The PDK used here is IHP SG13G2 with a modified .lib file: the timing, capacitance and power values were changed, while the .lef, .gds and wire RC files are unchanged. All results below are for the modified .lib, and differ from what the original PDK gives.

<file path="config.mk">
export PLATFORM = ihp-sg13g2
export DESIGN_NAME = sram_uart_host
export DESIGN_NICKNAME = d
export VERILOG_FILES = /design/src/rtl/sram_uart_pkg.sv /design/src/rtl/sram_uart_host.sv
export SDC_FILE = /design/constraint.sdc
export NUM_CORES = 1
export LEC_CHECK = 0
export BUFFER_PORTS_ARGS = -buffer_cell sg13g2_buf_2
export CAP_MARGIN = 0
export CORE_MARGIN = 17
export CORE_UTILIZATION = 40
export DETAILED_ROUTE_END_ITERATION = 16
export LIB_FILES = /design/modified/sg13g2_stdcell_typ_1p20V_25C.lib
export PLACE_DENSITY = 0.69
export SYNTH_ARGS = -nofsm -noshare
export SYNTH_HDL_FRONTEND = slang
export SYNTH_SLANG_ARGS = --single-unit
</file>
<file path="constraint.sdc">
create_clock -name clk -period 6.25 [get_ports clk]
set_input_delay 0.9375 -clock clk [delete_from_list [all_inputs] [get_ports clk]]
set_output_delay 0.9375 -clock clk [all_outputs]
set_load 0.02 [all_outputs]
</file>
<file path="src/rtl/sram_uart_pkg.sv">
// Shared definitions for the UART SRAM link: command-byte layout, frame
// length and the host-side state encoding. The SRAM controller's frame
// decoder imports the same package so both ends agree on the wire format.
package sram_uart_pkg;

   // Opcode carried in the command byte
   localparam logic OP_READ  = 1'b0;
   localparam logic OP_WRITE = 1'b1;

   // Command byte: {op, 2'b00, addr[4:0]}
   localparam int unsigned CMD_OP_BIT   = 7;
   localparam int unsigned CMD_ADDR_MSB = 4;
   localparam int unsigned CMD_ADDR_LSB = 0;
   localparam int unsigned ADDR_W       = 5;

   // Payload bytes following a write command / returned for a read
   localparam int unsigned FRAME_DATA_BYTES = 4;

   typedef enum logic [2:0] {
      IDLE,
      CMD,
      DATA,
      WAIT,
      DONE
   } state_e;

   // Build the command byte for a request
   function automatic logic [7:0] cmd_byte(input logic we, input logic [ADDR_W-1:0] addr);
      logic [7:0] b;
      b = '0;
      b[CMD_OP_BIT] = we ? OP_WRITE : OP_READ;
      b[CMD_ADDR_MSB:CMD_ADDR_LSB] = addr;
      return b;
   endfunction

   // Select byte idx of a 32-bit word, idx 0 = least significant
   function automatic logic [7:0] word_byte(input logic [31:0] word, input logic [1:0] idx);
      logic [7:0] b;
      b = '0;
      case (idx)
         2'd0: b = word[7:0];
         2'd1: b = word[15:8];
         2'd2: b = word[23:16];
         default: b = word[31:24];
      endcase
      return b;
   endfunction

endpackage

</file>
<file path="src/rtl/sram_uart_host.sv">
// Host-side initiator for the UART SRAM link. Converts word read/write
// requests into command frames on the TX byte stream and reassembles the
// 4-byte read response from the RX byte stream, abandoning a read if the
// responder goes quiet for TIMEOUT_CYCLES cycles.
module sram_uart_host
   import sram_uart_pkg::*;
#(
   parameter int unsigned TIMEOUT_CYCLES = 65536
) (
   input  logic        clk,
   input  logic        reset,
   input  logic        req_valid,
   output logic        req_ready,
   input  logic        req_we,
   input  logic [4:0]  req_addr,
   input  logic [31:0] req_wdata,
   output logic        rsp_valid,
   output logic [31:0] rsp_rdata,
   output logic        rsp_timeout,
   output logic        tx_valid,
   input  logic        tx_ready,
   output logic [7:0]  tx_data,
   input  logic        rx_valid,
   output logic        rx_ready,
   input  logic [7:0]  rx_data
);

   localparam int unsigned TMO_W = $clog2(TIMEOUT_CYCLES + 1);
   localparam logic [TMO_W-1:0] TMO_MAX  = TMO_W'(TIMEOUT_CYCLES);
   // The counter is compared one step early so that DONE lands exactly
   // TIMEOUT_CYCLES+1 cycles after the last clearing point.
   localparam logic [TMO_W-1:0] TMO_LAST = TMO_W'(TIMEOUT_CYCLES - 1);
   localparam logic [1:0]       LAST_BYTE = 2'(FRAME_DATA_BYTES - 1);

   state_e            state_q, state_d;
   logic              we_q, we_d;
   logic [4:0]        addr_q, addr_d;
   logic [31:0]       wdata_q, wdata_d;
   logic [1:0]        cnt_q, cnt_d;
   logic [TMO_W-1:0]  tmo_q, tmo_d;
   logic [31:0]       rdata_q, rdata_d;
   logic              tmo_flag_q, tmo_flag_d;

   // State register
   always_ff @(posedge clk) begin
      if (reset) state_q <= IDLE;
      else       state_q <= state_d;
   end

   // Next-state logic
   always_comb begin
      state_d = state_q;
      case (state_q)
         IDLE: if (req_valid) state_d = CMD;
         CMD:  if (tx_ready) state_d = we_q ? DATA : WAIT;
         DATA: if (tx_ready && cnt_q == LAST_BYTE) state_d = DONE;
         WAIT: begin
            // A received byte takes priority over an expiring timeout
            if (rx_valid) begin
               if (cnt_q == LAST_BYTE) state_d = DONE;
            end else if (tmo_q == TMO_LAST) begin
               state_d = DONE;
            end
         end
         DONE: state_d = IDLE;
         default: state_d = IDLE;
      endcase
   end

   // Output decode from current state and latched request
   always_comb begin
      req_ready   = (state_q == IDLE);
      rx_ready    = (state_q == IDLE) || (state_q == WAIT);
      tx_valid    = (state_q == CMD) || (state_q == DATA);
      rsp_valid   = (state_q == DONE);
      rsp_rdata   = (state_q == DONE) ? rdata_q : '0;
      rsp_timeout = (state_q == DONE) && tmo_flag_q;
      tx_data     = '0;
      if (state_q == CMD)       tx_data = cmd_byte(we_q, addr_q);
      else if (state_q == DATA) tx_data = word_byte(wdata_q, cnt_q);
   end

   // Datapath next-state: request latch, byte/timeout counters, rdata assembly
   always_comb begin
      we_d       = we_q;
      addr_d     = addr_q;
      wdata_d    = wdata_q;
      cnt_d      = cnt_q;
      tmo_d      = tmo_q;
      rdata_d    = rdata_q;
      tmo_flag_d = tmo_flag_q;
      case (state_q)
         IDLE: begin
            if (req_valid) begin
               we_d       = req_we;
               addr_d     = req_addr;
               wdata_d    = req_wdata;
               cnt_d      = '0;
               tmo_d      = '0;
               rdata_d    = '0;
               tmo_flag_d = 1'b0;
            end
         end
         CMD: begin
            if (tx_ready) begin
               cnt_d = '0;
               tmo_d = '0;
            end
         end
         DATA: begin
            if (tx_ready) cnt_d = cnt_q + 2'd1;
         end
         WAIT: begin
            if (rx_valid) begin
               case (cnt_q)
                  2'd0: rdata_d[7:0]   = rx_data;
                  2'd1: rdata_d[15:8]  = rx_data;
                  2'd2: rdata_d[23:16] = rx_data;
                  default: rdata_d[31:24] = rx_data;
               endcase
               cnt_d = cnt_q + 2'd1;
               tmo_d = '0;
            end else if (tmo_q == TMO_LAST) begin
               tmo_flag_d = 1'b1;
               rdata_d    = '0;
               tmo_d      = TMO_MAX;
            end else if (tmo_q != TMO_MAX) begin
               tmo_d = tmo_q + 1'b1;
            end
         end
         default: ;
      endcase
   end

   // Datapath registers
   always_ff @(posedge clk) begin
      if (reset) begin
         we_q       <= 1'b0;
         addr_q     <= '0;
         wdata_q    <= '0;
         cnt_q      <= '0;
         tmo_q      <= '0;
         rdata_q    <= '0;
         tmo_flag_q <= 1'b0;
      end else begin
         we_q       <= we_d;
         addr_q     <= addr_d;
         wdata_q    <= wdata_d;
         cnt_q      <= cnt_d;
         tmo_q      <= tmo_d;
         rdata_q    <= rdata_d;
         tmo_flag_q <= tmo_flag_d;
      end
   end

endmodule

</file>
<file path="ihp-sg13g2_excerpts/config.mk">
# From ihp-sg13g2/config.mk (excerpt)
# The design's config.mk overrides what is set with ?=.
export DONT_USE_CELLS += \
sg13g2_lgcp_1 \
sg13g2_sighold \
sg13g2_slgcp_1 \
sg13g2_dfrbp_2
export CORE_MARGIN ?= 17.5
export PLACE_DENSITY ?= 0.65
export MIN_ROUTING_LAYER    ?= Metal2
export MAX_ROUTING_LAYER    ?= Metal5
</file>
<file path="ihp-sg13g2_excerpts/tech.lef">
# From ihp-sg13g2/lef/sg13g2_tech.lef (excerpt)
LAYER Metal1
  TYPE ROUTING ;
  DIRECTION HORIZONTAL ;
  PITCH 0.42 ;
  WIDTH 0.16 ;
END Metal1
LAYER Metal2
  TYPE ROUTING ;
  DIRECTION VERTICAL ;
  PITCH 0.48 ;
  WIDTH 0.20 ;
END Metal2
LAYER Metal3
  TYPE ROUTING ;
  DIRECTION HORIZONTAL ;
  PITCH 0.42 ;
  WIDTH 0.20 ;
END Metal3
LAYER Metal4
  TYPE ROUTING ;
  DIRECTION VERTICAL ;
  PITCH 0.48 ;
  WIDTH 0.20 ;
END Metal4
LAYER Metal5
  TYPE ROUTING ;
  DIRECTION HORIZONTAL ;
  PITCH 0.42 ;
  WIDTH 0.20 ;
END Metal5
# From ihp-sg13g2/lef/sg13g2_stdcell.lef (excerpt)
SITE CoreSite
  CLASS CORE ;
  SIZE 0.48 BY 3.78 ;
END CoreSite
</file>
<file path="ihp-sg13g2_excerpts/setRC.tcl">
# From ihp-sg13g2/setRC.tcl (excerpt)
# kohm/um and pF/um, for estimates until the routed wires are extracted.
set_layer_rc -layer Metal2 -resistance 2.53519E-03 -capacitance 1.69121E-04
set_layer_rc -layer Metal3 -resistance 1.54329E-03 -capacitance 1.82832E-04
set_layer_rc -layer Metal4 -resistance 6.31424E-04 -capacitance 1.66454E-04
set_layer_rc -layer Metal5 -resistance 6.84051E-04 -capacitance 8.57431E-05
set_wire_rc -signal -resistance 2.07259E-03 -capacitance 1.73072E-04
set_wire_rc -clock -resistance 2.48603E-03 -capacitance 1.44812E-04
</file>
<file path="ihp-sg13g2_excerpts/modified/cells.lib">
/* modified .lib (not the original values) */
/* An excerpt, not the whole library; the values are the modified ones that the flow read. It holds,
   for a selection of cell families, the type with the most instances after synthesis of the first
   run. Some cells of the worst setup path after layout of the first run are included. Some of that
   path's arcs have their delay table, with only the index points near the path's slews and loads.
   Further tables are examples, with their first few index points only. Other cells, attributes and
   tables are omitted. */
/* /design/modified/sg13g2_stdcell_typ_1p20V_25C.lib (modified) */
library (sg13g2_stdcell_typ_1p20V_25C) {
  delay_model : table_lookup;
  capacitive_load_unit (1,pf);
  leakage_power_unit : "1pW";
  time_unit : "1ns";
  voltage_unit : "1V";
  input_threshold_pct_fall : 50;
  input_threshold_pct_rise : 50;
  nom_voltage : 1.2;
  output_threshold_pct_fall : 50;
  output_threshold_pct_rise : 50;
  slew_lower_threshold_pct_fall : 20;
  slew_lower_threshold_pct_rise : 20;
  slew_upper_threshold_pct_fall : 80;
  slew_upper_threshold_pct_rise : 80;
  power_lut_template (POWER_7x7ds1) {
    variable_1 : input_transition_time;
    variable_2 : total_output_net_capacitance;
  }
  lu_table_template (TIMING_DELAY_7x7ds1) {
    variable_1 : input_net_transition;
    variable_2 : total_output_net_capacitance;
  }
  power_lut_template (passive_POWER_7x1ds1) {
    variable_1 : input_transition_time;
  }
  cell (sg13g2_a21oi_1) {
    area : 9.072;
    cell_leakage_power : 159.123;
    pin (Y) {
      direction : "output";
      function : "!((A1*A2)+B1)";
      timing () {
        related_pin : "A1";
        timing_sense : negative_unate;
        timing_type : combinational;
        cell_rise (TIMING_DELAY_7x7ds1) {
          index_1 ("0.0186, 0.0966, 0.174");
          index_2 ("0.001, 0.0234, 0.039");
          values ( \
            "0.0769327, 0.293073, 0.440727", \
            "0.119142, 0.346306, 0.494655", \
            "0.142248, 0.391061, 0.541298" \
          );
        }
      }
      internal_power () {
        related_pin : "B1";
        rise_power (POWER_7x7ds1) {
          index_1 ("0.0186, 0.0966, 0.174");
          index_2 ("0.001, 0.0234, 0.039");
          values ( \
            "0.00392451, 0.00470753, 0.0046353", \
            "0.00382049, 0.00427202, 0.00435607", \
            "0.00408998, 0.00413805, 0.00424218" \
          );
        }
      }
    }
    pin (A1) {
      direction : "input";
      capacitance : 0.0030742;
    }
    pin (A2) {
      direction : "input";
      capacitance : 0.00311048;
    }
    pin (B1) {
      direction : "input";
      capacitance : 0.00293586;
    }
  }
  cell (sg13g2_and2_1) {
    area : 9.072;
    cell_leakage_power : 163.756;
    pin (X) {
      direction : "output";
      function : "(A*B)";
      timing () {
        related_pin : "B";
        timing_sense : positive_unate;
        timing_type : combinational;
        cell_rise (TIMING_DELAY_7x7ds1) {
          index_1 ("0.174, 0.3294");
          index_2 ("0.001, 0.0234, 0.039");
          values ( \
            "0.149889, 0.236302, 0.289619", \
            "0.186982, 0.276474, 0.329696" \
          );
        }
      }
    }
    pin (A) {
      direction : "input";
      capacitance : 0.00190692;
    }
    pin (B) {
      direction : "input";
      capacitance : 0.00190209;
    }
  }
  cell (sg13g2_buf_1) {
    area : 7.2576;
    cell_leakage_power : 166.579;
    pin (X) {
      direction : "output";
      function : "A";
      timing () {
        related_pin : "A";
        timing_sense : positive_unate;
        timing_type : combinational;
        cell_fall (TIMING_DELAY_7x7ds1) {
          index_1 ("0.0186, 0.0966, 0.174");
          index_2 ("0.0234, 0.039");
          values ( \
            "0.197441, 0.261276", \
            "0.260109, 0.324066", \
            "0.299139, 0.363295" \
          );
        }
      }
    }
    pin (A) {
      direction : "input";
      capacitance : 0.00239919;
    }
  }
  cell (sg13g2_dfrbpq_1) {
    area : 48.9888;
    cell_leakage_power : 791.3;
    pin (Q) {
      direction : "output";
      function : "IQ";
      timing () {
        related_pin : "CLK";
        timing_sense : non_unate;
        timing_type : rising_edge;
        cell_fall (TIMING_DELAY_7x7ds1) {
          index_1 ("0.0186, 0.0966");
          index_2 ("0.001, 0.0234, 0.039");
          values ( \
            "0.215999, 0.292765, 0.341223", \
            "0.268652, 0.345594, 0.394244" \
          );
        }
      }
    }
    pin (CLK) {
      direction : "input";
      capacitance : 0.00246502;
      internal_power () {
        rise_power (passive_POWER_7x1ds1) {
          index_1 ("0.0186, 0.0966, 0.174");
          values ( \
            "0.0175644, 0.0169502, 0.0169922" \
          );
        }
      }
    }
    pin (D) {
      direction : "input";
      capacitance : 0.00126346;
    }
    pin (RESET_B) {
      direction : "input";
      capacitance : 0.00452713;
    }
    ff (IQ,IQN) {
      clear : "RESET_B'";
      clocked_on : "CLK";
      next_state : "D";
    }
  }
  cell (sg13g2_inv_1) {
    area : 5.4432;
    cell_leakage_power : 103.325;
    pin (Y) {
      direction : "output";
      function : "!(A)";
      timing () {
        related_pin : "A";
        timing_sense : negative_unate;
        timing_type : combinational;
        cell_rise (TIMING_DELAY_7x7ds1) {
          index_1 ("0.0186, 0.0966, 0.174");
          index_2 ("0.001, 0.0234, 0.039");
          values ( \
            "0.0390729, 0.161304, 0.24346", \
            "0.0756835, 0.24202, 0.32745", \
            "0.0939727, 0.305957, 0.40135" \
          );
        }
      }
    }
    pin (A) {
      direction : "input";
      capacitance : 0.00232263;
    }
  }
  cell (sg13g2_mux4_1) {
    area : 38.1024;
    cell_leakage_power : 1064.79;
    pin (X) {
      direction : "output";
      function : "(A0*(!S0*!S1))+(A1*(S0*!S1))+(A2*(!S0*S1))+(A3*(S0*S1))";
      timing () {
        related_pin : "A0";
        timing_sense : positive_unate;
        timing_type : combinational;
        cell_rise (TIMING_DELAY_7x7ds1) {
          index_1 ("0.0186, 0.0966");
          index_2 ("0.001, 0.0234, 0.039");
          values ( \
            "0.224114, 0.353995, 0.427291", \
            "0.277827, 0.407929, 0.481253" \
          );
        }
      }
    }
    pin (A0) {
      direction : "input";
      capacitance : 0.00217027;
    }
    pin (A1) {
      direction : "input";
      capacitance : 0.0021526;
    }
    pin (A2) {
      direction : "input";
      capacitance : 0.00216922;
    }
    pin (A3) {
      direction : "input";
      capacitance : 0.00221739;
    }
    pin (S0) {
      direction : "input";
      capacitance : 0.00643405;
    }
    pin (S1) {
      direction : "input";
      capacitance : 0.00391408;
    }
  }
  cell (sg13g2_nand2_1) {
    area : 7.2576;
    cell_leakage_power : 167.366;
    pin (Y) {
      direction : "output";
      function : "!(A*B)";
      timing () {
        related_pin : "A";
        timing_sense : negative_unate;
        timing_type : combinational;
        cell_rise (TIMING_DELAY_7x7ds1) {
          index_1 ("0.0186, 0.0966");
          index_2 ("0.001, 0.0234");
          values ( \
            "0.0265801, 0.101627", \
            "0.0511356, 0.15153" \
          );
        }
      }
      internal_power () {
        related_pin : "B";
        rise_power (POWER_7x7ds1) {
          index_1 ("0.0186, 0.0966");
          index_2 ("0.001, 0.0234");
          values ( \
            "0.00312658, 0.00336306", \
            "0.00288207, 0.00314487" \
          );
        }
      }
    }
    pin (A) {
      direction : "input";
      capacitance : 0.00305909;
    }
    pin (B) {
      direction : "input";
      capacitance : 0.00315681;
    }
  }
  cell (sg13g2_nor2_1) {
    area : 7.2576;
    cell_leakage_power : 101.996;
    pin (Y) {
      direction : "output";
      function : "!(A+B)";
      timing () {
        related_pin : "B";
        timing_sense : negative_unate;
        timing_type : combinational;
        cell_rise (TIMING_DELAY_7x7ds1) {
          index_1 ("0.0186, 0.0966, 0.174");
          index_2 ("0.0234, 0.039");
          values ( \
            "0.250147, 0.384386", \
            "0.30275, 0.437138", \
            "0.352309, 0.488614" \
          );
        }
      }
    }
    pin (A) {
      direction : "input";
      capacitance : 0.00316231;
    }
    pin (B) {
      direction : "input";
      capacitance : 0.00303582;
    }
  }
  cell (sg13g2_o21ai_1) {
    area : 9.072;
    cell_leakage_power : 273.542;
    pin (Y) {
      direction : "output";
      function : "!((A1+A2)*B1)";
      timing () {
        related_pin : "A1";
        timing_sense : negative_unate;
        timing_type : combinational;
        cell_rise (TIMING_DELAY_7x7ds1) {
          index_1 ("0.0186, 0.0966, 0.174");
          index_2 ("0.001, 0.0234");
          values ( \
            "0.12232, 0.409237", \
            "0.174487, 0.468539", \
            "0.208408, 0.51929" \
          );
        }
      }
    }
    pin (A1) {
      direction : "input";
      capacitance : 0.0028321;
    }
    pin (A2) {
      direction : "input";
      capacitance : 0.0028061;
    }
    pin (B1) {
      direction : "input";
      capacitance : 0.00269609;
    }
  }
  cell (sg13g2_or2_1) {
    area : 9.072;
    cell_leakage_power : 197.619;
    pin (X) {
      direction : "output";
      function : "(A+B)";
      timing () {
        related_pin : "A";
        timing_sense : positive_unate;
        timing_type : combinational;
        cell_fall (TIMING_DELAY_7x7ds1) {
          index_1 ("0.0186, 0.0966, 0.174");
          index_2 ("0.001, 0.0234");
          values ( \
            "0.110347, 0.187277", \
            "0.145285, 0.223194", \
            "0.169688, 0.2496" \
          );
        }
      }
    }
    pin (A) {
      direction : "input";
      capacitance : 0.00180219;
    }
    pin (B) {
      direction : "input";
      capacitance : 0.0016769;
    }
  }
  cell (sg13g2_tiehi) {
    area : 7.2576;
    cell_leakage_power : 67.9373;
    pin (L_HI) {
      direction : "output";
      function : "1";
    }
  }
  cell (sg13g2_xnor2_1) {
    area : 14.5152;
    cell_leakage_power : 344.738;
    pin (Y) {
      direction : "output";
      function : "!(A^B)";
      timing () {
        related_pin : "A";
        timing_sense : non_unate;
        timing_type : combinational;
        cell_rise (TIMING_DELAY_7x7ds1) {
          index_1 ("0.0186, 0.0966");
          index_2 ("0.001, 0.0234");
          values ( \
            "0.0766985, 0.262845", \
            "0.115532, 0.308202" \
          );
        }
      }
    }
    pin (A) {
      direction : "input";
      capacitance : 0.00455365;
    }
    pin (B) {
      direction : "input";
      capacitance : 0.00412153;
    }
  }
}
</file>
(results with the modified .lib)
Word level (Yosys, flattened, before mapping)
Cells that the tools add are included.
Cells by class
  equal/unequal tests: 23
  reduce and logical (&&, ||, !) cells: 19
  $add $sub $neg: 2
  multiplexer cells: 36
Operators with widths (count)
  two-way mux 32 bit: 4
  two-way mux 17 bit: 5
  one-hot mux 32 bit (2 select lines): 1
  one-hot mux 17 bit (3 select lines): 1
  two-way mux 8 bit: 6
  one-hot mux 8 bit (3 select lines): 1
  AND reduction 4 bit: 6
  two-way mux 3 bit: 6
  adder 17 x 1 -> 17 bit, second input constant: 1
  == test 17 x 16 -> 1 bit, second input constant: 1
  inequality test 17 bit, second input constant: 1
  inequality test 2 bit, second input constant: 7
  one-hot mux 3 bit (4 select lines): 1
  AND reduction 5 bit: 2
  inequality test 3 x 2 -> 1 bit, second input constant: 3
  inequality test 3 bit, second input constant: 3
  two-way mux 2 bit: 4
  one-hot mux 2 bit (4 select lines): 1
  == test 3 x 2 -> 1 bit, second input constant: 2
  two-way mux 1 bit: 5
  == test 2 bit, second input constant: 2
  inequality test 4 x 3 -> 1 bit, second input constant: 1
  nonzero test 4 bit: 1
  == test 3 x 1 -> 1 bit, second input constant: 1
  12 further kinds: 14
Word-level totals
  output and inout port bits: 45
  bits in registers: 93

Depth between registers and ports, before layout
Gate-level depths: netlist of the first run.
  word-level depth: 5
  mapped depth: 9
  depth with buffers taken out: 5

Worst setup path after synthesis of the first run
Ideal clock, no wire load.
  path kind: register to output
  start point: reg cnt_q[0]
  end point: out tx_data[3]
  slack: 3.676 ns
  path buffers: 1
  cell stages (with the launch flop): 5
  arrival time: 1.636 ns
  cells stage by stage: dfrbpq_1 buf_1 mux4_1 a22oi_1 nor2_1
Between the ends
  cells in the longest elaborated chain, start to end: 4
  elaborated cells between the ends (all ways): 6
Ends and longest elaborated chain
  start: declaration: line sram_uart_host.sv:39  | logic [1:0] cnt_q, cnt_d;
  start signal: assignment: line sram_uart_host.sv:149  | cnt_q <= cnt_d;
  == test 2 bit (tied with other cells): line sram_uart_pkg.sv:40  | case (idx)
  one-hot mux 8 bit (3 select lines) (*): line sram_uart_pkg.sv:40
  two-way mux 8 bit (*): line sram_uart_host.sv:80  | else if (state_q == DATA) tx_data = word_byte(wdata_q, cnt_q);
  two-way mux 8 bit (*): line sram_uart_host.sv:79  | if (state_q == CMD) tx_data = cmd_byte(we_q, addr_q);
  end: declaration: line sram_uart_host.sv:22  | output logic [7:0] tx_data,
Every way passes the cells marked *; elsewhere a longest branch is shown, timed or not.

Final worst setup path of the first run
  start point: reg state_q[1]
  end point: out rsp_rdata[16]
Between the ends
  cells in the longest elaborated chain, start to end: 2
Ends and longest elaborated chain
  start: declaration: line sram_uart_host.sv:35  | state_e state_q, state_d;
  start signal: assignment: line sram_uart_host.sv:47  | else state_q <= state_d;
  == test 3 bit: line sram_uart_host.sv:76  | rsp_rdata = (state_q == DONE) ? rdata_q : '0;
  two-way mux 32 bit: line sram_uart_host.sv:76
  end: declaration: line sram_uart_host.sv:18  | output logic [31:0] rsp_rdata,
Every way passes these cells.

The excerpt's cells in the synthesized netlist of the first run
Instances and area
  nand2_1: count 94, total area 682.2 µm²
  dfrbpq_1: count 93, total area 4556.0 µm²
  a21oi_1: count 58, total area 526.2 µm²
  nor2_1: count 54, total area 391.9 µm²
  and2_1: count 43, total area 390.1 µm²
  o21ai_1: count 27, total area 244.9 µm²
  buf_1: count 22, total area 159.7 µm²
  inv_1: count 11, total area 59.9 µm²
  mux4_1: count 8, total area 304.8 µm²
  or2_1: count 5, total area 45.4 µm²
  xnor2_1: count 1, total area 14.5 µm²
  tiehi: count 1, total area 7.3 µm²
  types not in the excerpt (22): count 143, total area 1781.3 µm²
  all cells: count 560, total area 9164.1 µm²

Cell delays on the worst setup path of the routed design of the first run
With extracted wires. A load is pins plus wire; the timer also models wire resistance, so a delay can differ from the table's value at that load.
Start of the path
  path kind: register to output
  launch clock arrival: 0.6187 ns
Arcs
  dfrbpq_1: pins CLK->Q, transitions rise->fall, wire delay to the input 0.0000 ns, input slew 0.0646 ns, load 0.0190 pF, arc delay 0.3086 ns
  buf_1: pins A->X, transitions fall->fall, wire delay to the input 0.0002 ns, input slew 0.0924 ns, load 0.0234 pF, arc delay 0.2566 ns
  or2_1: pins A->X, transitions fall->fall, wire delay to the input 0.0002 ns, input slew 0.1448 ns, load 0.0155 pF, arc delay 0.2117 ns
  nor2_1: pins B->Y, transitions fall->rise, wire delay to the input 0.0002 ns, input slew 0.0779 ns, load 0.0354 pF, arc delay 0.3923 ns
  buf_1: pins A->X, transitions rise->rise, wire delay to the input 0.0017 ns, input slew 0.4496 ns, load 0.0247 pF, arc delay 0.4100 ns
  buf_1: pins A->X, transitions rise->rise, wire delay to the input 0.0006 ns, input slew 0.2012 ns, load 0.0231 pF, arc delay 0.3209 ns
  and2_1: pins B->X, transitions rise->rise, wire delay to the input 0.0004 ns, input slew 0.1863 ns, load 0.0051 pF, arc delay 0.1686 ns
  buf_2: pins A->X, transitions rise->rise, wire delay to the input 0.0001 ns, input slew 0.0455 ns, load 0.0234 pF, arc delay 0.1890 ns
End of the path
  arrival time: 2.8803 ns
  required time: 5.3125 ns
  slack: 2.4322 ns

(results with the modified .lib)
==> results of run 1 <==
## layer usage
metal | routed length [um] | vias to the layer above
Metal5 | 0 | -
Metal4 | 471 | 0
Metal3 | 7870 | 76
Metal2 | 9800 | 1938
Metal1 | - | 2311
## power groups by stage
stage / combinational [uW] / clock, uW / sequential, uW
after floorplan: 247 / 0 / 1420
after global placement: 304 / 0 / 1420
after detailed placement: 310 / 0 / 1430
after CTS: 311 / 623 / 1400
after global routing: 342 / 647 / 1400
final: 312 / 609 / 1400
## placed cells by master (no fill, tap or decap)
| master | n |
|---|---|
| a22oi_1 | 11 |
| nand2_1 | 94 |
| and4_1 | 2 |
| xnor2_1 | 1 |
| buf_2 | 98 |
| nand3_1 | 3 |
| nor3_2 | 5 |
| mux2_1 | 6 |
| nor2b_1 | 4 |
| nand4_1 | 14 |
| tiehi | 93 |
| and4_2 | 2 |
| nor4_2 | 1 |
| inv_1 | 11 |
| o21ai_1 | 27 |
| a221oi_1 | 1 |
| mux4_1 | 8 |
| dfrbpq_1 | 93 |
| nor3_1 | 14 |
| nor2_1 | 54 |
| and2_1 | 43 |
| a21o_1 | 32 |
| nor4_1 | 6 |
| nand2b_1 | 3 |
| and2_2 | 2 |
| buf_16 | 16 |
| nand3b_1 | 7 |
| buf_1 | 43 |
| and3_1 | 5 |
| and3_2 | 1 |
| a21oi_1 | 58 |
| or2_1 | 5 |
| inv_2 | 1 |
| buf_8 | 1 |
## layout make-up
class                           count  share of cell area, %
Inverter                           12                  0.595
Tie cell                           93                   5.98
Clock buffer                       20                   6.88
Multi-Input combinational cell    409                   35.8
Sequential cell                    93                   40.4
Timing Repair Buffer              138                   10.4
## cells in the mapped netlist, drive strengths merged (3+ instances only)
cell type,n,share of area [%]
nand2,94,7.4
mux4,8,3.3
nand3b,7,0.97
buf,45,5.4
nor2b,4,0.40
dfrbpq,93,50
a21oi,58,5.7
mux2,6,1.2
nand4,14,1.7
nor4,7,0.95
and3,6,0.83
a22oi,11,1.3
and4,4,0.67
and2,45,4.5
or2,5,0.49
inv,12,0.73
a21o,32,4.4
nor2,54,4.3
o21ai,27,2.7
nand2b,3,0.30
nor3,19,2.3
nand3,3,0.30
## tightest hold or removal path, delay by kind of cell (launching register included)
| family | cells | cell delay [ps] |
|---|---|---|
| DFF | 1 | 270 |
| AOI/OAI and AO/OA | 1 | 90 |
| and+or+nand+nor | 1 | 50 |
## path summary, 6_finish.rpt
kind / to / slack (ps) / from
worst max-delay path: rsp_rdata[16] / 2430 / state_q[1]$_SDFFE_PP0P_
worst min-delay path: wdata_q[20]$_SDFFE_PP0P_ / 450 / wdata_q[20]$_SDFFE_PP0P_
worst max register to register: rdata_q[26]$_SDFFE_PP0P_ / 3300 / state_q[1]$_SDFFE_PP0P_
worst min register to register: wdata_q[20]$_SDFFE_PP0P_ / 450 / wdata_q[20]$_SDFFE_PP0P_
## stage by stage
| step | utilization, % | cell area [sq um] |
|---|---|---|
| floorplan | - | 9830 |
| global placement | 47.3 | 10500 |
| detailed placement | 47.3 | 10500 |
| CTS | 50.8 | 11300 |
| global route | 50.8 | 11300 |
| finish | 50.8 | 11300 |
## logic make-up after synthesis
family          after synthesis  synth area share, %
simple gates                265                 25.1
compound gates              129                 14.3
flops                        93                 49.7
buf+inv                      57                 6.16
mux                          14                 4.51
xor+xnor                      1                0.158
other cells                   1               0.0792
## flip-flops by register name (all words and copies together) (netlist names)
| signal | cells |
|---|---|
| state_q | 3 |
| tmo_q | 17 |
| tmo_flag_q | 1 |
| we_q | 1 |
| wdata_q | 32 |
| rdata_q | 32 |
| cnt_q | 2 |
| addr_q | 5 |
==> flow_summary.json, run 1 <==
{
  "leakagePower_uw": 0.917,
  "antenna_found_initial": 0,
  "synth_flop_cell": "dfrbpq_1",
  "grt_pass1_vias": 4505,
  "fin_setup_tns_ps": 0,
  "drtAntennaViolNets": 0,
  "worstPathCellList": "buf_1 > or2_1 > nor2_1 > buf_1 > buf_1 > and2_1 > buf_2",
  "synth_cell_types": 34,
  "setup_violations": 0,
  "yosys_warnings": 1,
  "worst-setup-path-type": "reg2out",
  "fillers": 1293,
  "worstRegToRegCells": 7,
  "cp.required_ps": 5310,
  "overflow": 0,
  "post_synth.cell_area_avg_sq_um": 16.4,
  "dpl.cell_count": 745,
  "drtIter0Drc": 253,
  "critPathBufInv": 4,
  "grt_use_metal3_pct": 11.2,
  "grt.busiest_layer": "Metal2",
  "cts_root_buf": "buf_8",
  "synth_area_sq_um": 9160,
  "grt_util_metal4_pct": 0,
  "finalPower_uw": 2320,
  "violations": "max-fanout violations",
  "yosysSeqAreaShare_pct": 49.7,
  "cp_top_family": "buffers and inverters",
  "holdBufCountCts": 0,
  "p_comb_share_pct": 13.4,
  "share_seq_of_total_power_pct": 60.3,
  "status": "finished with violations",
  "drv_fanout": 1,
  "finClkSkew_ps": 13.8,
  "vias": 4325,
  "hpwl_um": 14500,
  "path_clk_slew_ps": 60,
  "track_usage_pct": 7.20,
  "die-area_sq_um": 34400,
  "grt_use_metal2_pct": 18.4,
  "drt_first_pass_iters": 4,
  "cts_resized": 0,
  "taps": 0,
  "cts_tree": "built",
  "cp-start-kind": "flop",
  "viasPerCell": 5.65,
  "ctsLongestPathBuffers": 2,
  "wl_per_cell_um": 23.7,
  "stdcell_count": 765,
  "fin_crit_sh_pct": 61.1,
  "period_minus_slack_ps": 3820,
  "routed_wl_um": 18100,
  "io_pins": 96,
  "finalMaxSlewViolations": 0,
  "crit_top_cell": "buf_1",
  "htree_levels": 4,
  "p_sw_uw": 350,
  "cts_setup_buffers": 0,
  "synth.ff_latch_count": 93,
  "swShare_pct": 15.1,
  "vdd_drop_max_uv": 3420,
  "multiInputGateArea_sq_um": 4040,
  "drc_errors": 0,
  "dieWidth_um": 185,
  "cp.depth": 7,
  "place_ws_ps": 2840,
  "grt_pass1_wl_um": 28500,
  "fmax_mhz": 262,
  "cp_max_fo": 8,
  "holdPathStages": 2,
  "hold_viol": 0,
  "clkSinkCount": 93,
  "whs_ps": 452,
  "n_antenna_cell": 0,
  "core_sq_um": 22200,
  "gp_congestion": 0.539,
  "nNetsFinal": 815,
  "p_clk_share_pct": 26.2,
  "regArea_sq_um": 4560,
  "drive_gt1_share_pct": 16.6,
  "numCtsBuffers": 17,
  "cp_slowest_cell": "buf_1",
  "endpoint_kind": "primary output",
  "drv_cap": 0,
  "crit_path_max_incr_delay_ps": 410,
  "synthToLayoutAreaGrowth_pct": 23.1,
  "rows": 39,
  "power.density_nw_per_um2": 206,
  "hold_path.class": "reg2reg",
  "clk_latency_ps": 620,
  "io_buffers": 95,
  "start_util_pct": 41.2,
  "tightestPinTransition_ps": 825,
  "grt_max_degree": 17,
  "layout_setup_ws_ps": 2430,
  "rsz0062_at_grt": "no",
  "p_int_uw": 1970,
  "max-slew-margin-rel_pct": 67.1,
  "arrival_ps": 2880,
  "die_h_um": 185,
  "syn_inst": 560
}
(Power assumes the default switching activity.)
==> run 2, diff against run 1 <==
--- a/config.mk
+++ b/config.mk
@@ -11,7 +11,7 @@
 export CORE_UTILIZATION = 40
 export DETAILED_ROUTE_END_ITERATION = 16
 export LIB_FILES = /design/modified/sg13g2_stdcell_typ_1p20V_25C.lib
-export PLACE_DENSITY = 0.69
+export PLACE_DENSITY = 0.71
 export SYNTH_ARGS = -nofsm -noshare
 export SYNTH_HDL_FRONTEND = slang
 export SYNTH_SLANG_ARGS = --single-unit
==> constraint.sdc (replaced) <==
create_clock -name clk -period 3.33 [get_ports clk]
set_input_delay 0.4995 -clock clk [delete_from_list [all_inputs] [get_ports clk]]
set_output_delay 0.4995 -clock clk [all_outputs]
set_load 0.02 [all_outputs]
(results with the modified .lib)
==> run 2 against run 1 <==
Flip-flop and latch count did not move. Critical endpoint is now tx_data[2]. The run still ends with max-fanout violations unresolved. Largest power group unchanged. First-iteration DRC count decreased by 7.9%. Die area unchanged. Hold slack got worse by 290 ps. Combinational power rose by 88%.
==> flow_summary.json, run 2 (synthesis results as in run 1) <==
{
  "drive_gt1_share_pct": 17.1,
  "hold_path.class": "in2reg",
  "hpwl_um": 14900,
  "cp.required_ps": 2830,
  "io_pins": 96,
  "fin_setup_tns_ps": 0,
  "die-area_sq_um": 34400,
  "rows": 39,
  "crit_start": "cnt_q[0]$_SDFFE_PP0P_",
  "cts_setup_buffers": 0,
  "htree_levels": 4,
  "worstRegToRegCells": 5,
  "arrival_ps": 2570,
  "cts_root_buf": "buf_8",
  "critPathBufInv": 2,
  "status": "finished with violations",
  "finalPower_uw": 4370,
  "grt_max_degree": 17,
  "n_antenna_cell": 0,
  "clk_latency_ps": 610,
  "fmax_mhz": 326,
  "crit_top_cell": "buf_2",
  "track_usage_pct": 7.39,
  "drc_errors": 0,
  "core_sq_um": 22200,
  "numCtsBuffers": 17,
  "cts_resized": 0,
  "max-slew-margin-rel_pct": 66.7,
  "finalMaxSlewViolations": 0,
  "gp_congestion": 0.537,
  "start_util_pct": 41.2,
  "reg_top3": "rdata_q (32), wdata_q (32), tmo_q (17)",
  "cp_slowest_cell": "mux4_1",
  "vias": 4366,
  "top_layer_used": "Metal4",
  "clkSinkCount": 93,
  "drt_first_pass_iters": 4,
  "crit_path_max_incr_delay_ps": 520,
  "viasPerCell": 5.66,
  "path_clk_slew_ps": 70,
  "wl_metal2_um": 10600,
  "r2r_end": "rdata_q[28]$_SDFFE_PP0P_",
  "cp_top_family": "buffers and inverters",
  "routed-wl-metal3_um": 7760,
  "nNetsFinal": 821,
  "drtAntennaViolNets": 0,
  "grt_pass1_wl_um": 29100,
  "ctsLongestPathBuffers": 2,
  "cp.depth": 5,
  "place_area_sq_um": 10600,
  "setup_violations": 0,
  "layout_common_cells": "buf_2 (101), nand2_1 (94), dfrbpq_1 (93), tiehi (93), a21oi_1 (58)",
  "worstPathCellList": "buf_2 > mux4_1 > a22oi_1 > nor2_1 > buf_2",
  "taps": 0,
  "violations": "max-fanout violations",
  "drtIter0Drc": 233,
  "io_buffers": 95,
  "holdBufCountCts": 0,
  "cts_tree": "built",
  "power.density_nw_per_um2": 384,
  "fin_util_pct": 51.1,
  "leakagePower_uw": 0.918,
  "antenna_found_initial": 0,
  "cp-start-kind": "flop",
  "overflow": 0,
  "drv_cap": 0,
  "endpoint_kind": "primary output",
  "worst-setup-path-type": "reg2out",
  "tightestPinTransition_ps": 836,
  "reg2reg_slack_ps": 650,
  "routed_wl_um": 18800,
  "dr_wl_metal4_um": 485,
  "fin_area_sq_um": 11400,
  "dieWidth_um": 185,
  "cp_max_fo": 8,
  "hold_viol": 0,
  "reg2reg_from": "tmo_q[1]$_SDFFE_PP0P_",
  "wl_per_cell_um": 24.4,
  "rsz0062_at_grt": "no",
  "grt_pass1_vias": 4414,
  "period_minus_slack_ps": 3070,
  "synthToLayoutAreaGrowth_pct": 23.9,
  "fin_crit_sh_pct": 92.2,
  "whs_ps": 164,
  "die_h_um": 185,
  "vdd_drop_max_uv": 5340,
  "crit_end": "tx_data[2]",
  "drv_fanout": 1,
  "layout_commonest_cell": "buf_2",
  "finClkSkew_ps": 4.97
}
[run 2: changes by cell type in the layout (fill, tap and decap cells not counted), sizes merged]
cell  change
buf       +6
[run 2: cell type report]
class,instances,area [sq um]
fill,1269,10900
sequential,93,4560
multi-input combinational,409,4040
timing repair buffer,144,1240
clock buffer,20,777
tie,93,675
inverter,12,67.1
[run 2: through the flow]
stage	std cells	setup WS, ps
finish	771	261
global placement	751	735
floorplan	652	1190
detailed placement	751	543
global route	771	109
CTS	771	105
[run 2: worst min path at each step]
| stage | startpoint | endpoint | slack [ps] | cells past startpoint |
|---|---|---|---|---|
| finish | req_wdata[19] | wdata_q[19]$_SDFFE_PP0P_ | 160 | 3 |
| detailed placement | wdata_q[12]$_SDFFE_PP0P_ | wdata_q[12]$_SDFFE_PP0P_ | 430 | 2 |
| floorplan | we_q$_SDFFE_PP0P_ | we_q$_SDFFE_PP0P_ | 400 | 2 |
| global placement | wdata_q[26]$_SDFFE_PP0P_ | wdata_q[26]$_SDFFE_PP0P_ | 420 | 2 |
| global route | req_wdata[19] | wdata_q[19]$_SDFFE_PP0P_ | 140 | 3 |
| CTS | req_wdata[19] | wdata_q[19]$_SDFFE_PP0P_ | 130 | 3 |
[run 2: worst min-delay path, cell delays in order]
cell	delay (ps)
buf_2	100
nand2_1	40
a21oi_1	80
[run 2: metal layers]
layer	track usage, %	vias to the layer above
Metal1	-	2324
Metal2	19.4	1943
Metal3	11.0	99
Metal4	0.0653	0
Metal5	0	-
[run 2: where the power goes]
group          internal (uW)  switching, uW
clock network            816            331
logic                    292            293
registers               2590           41.9
total                   3700            666
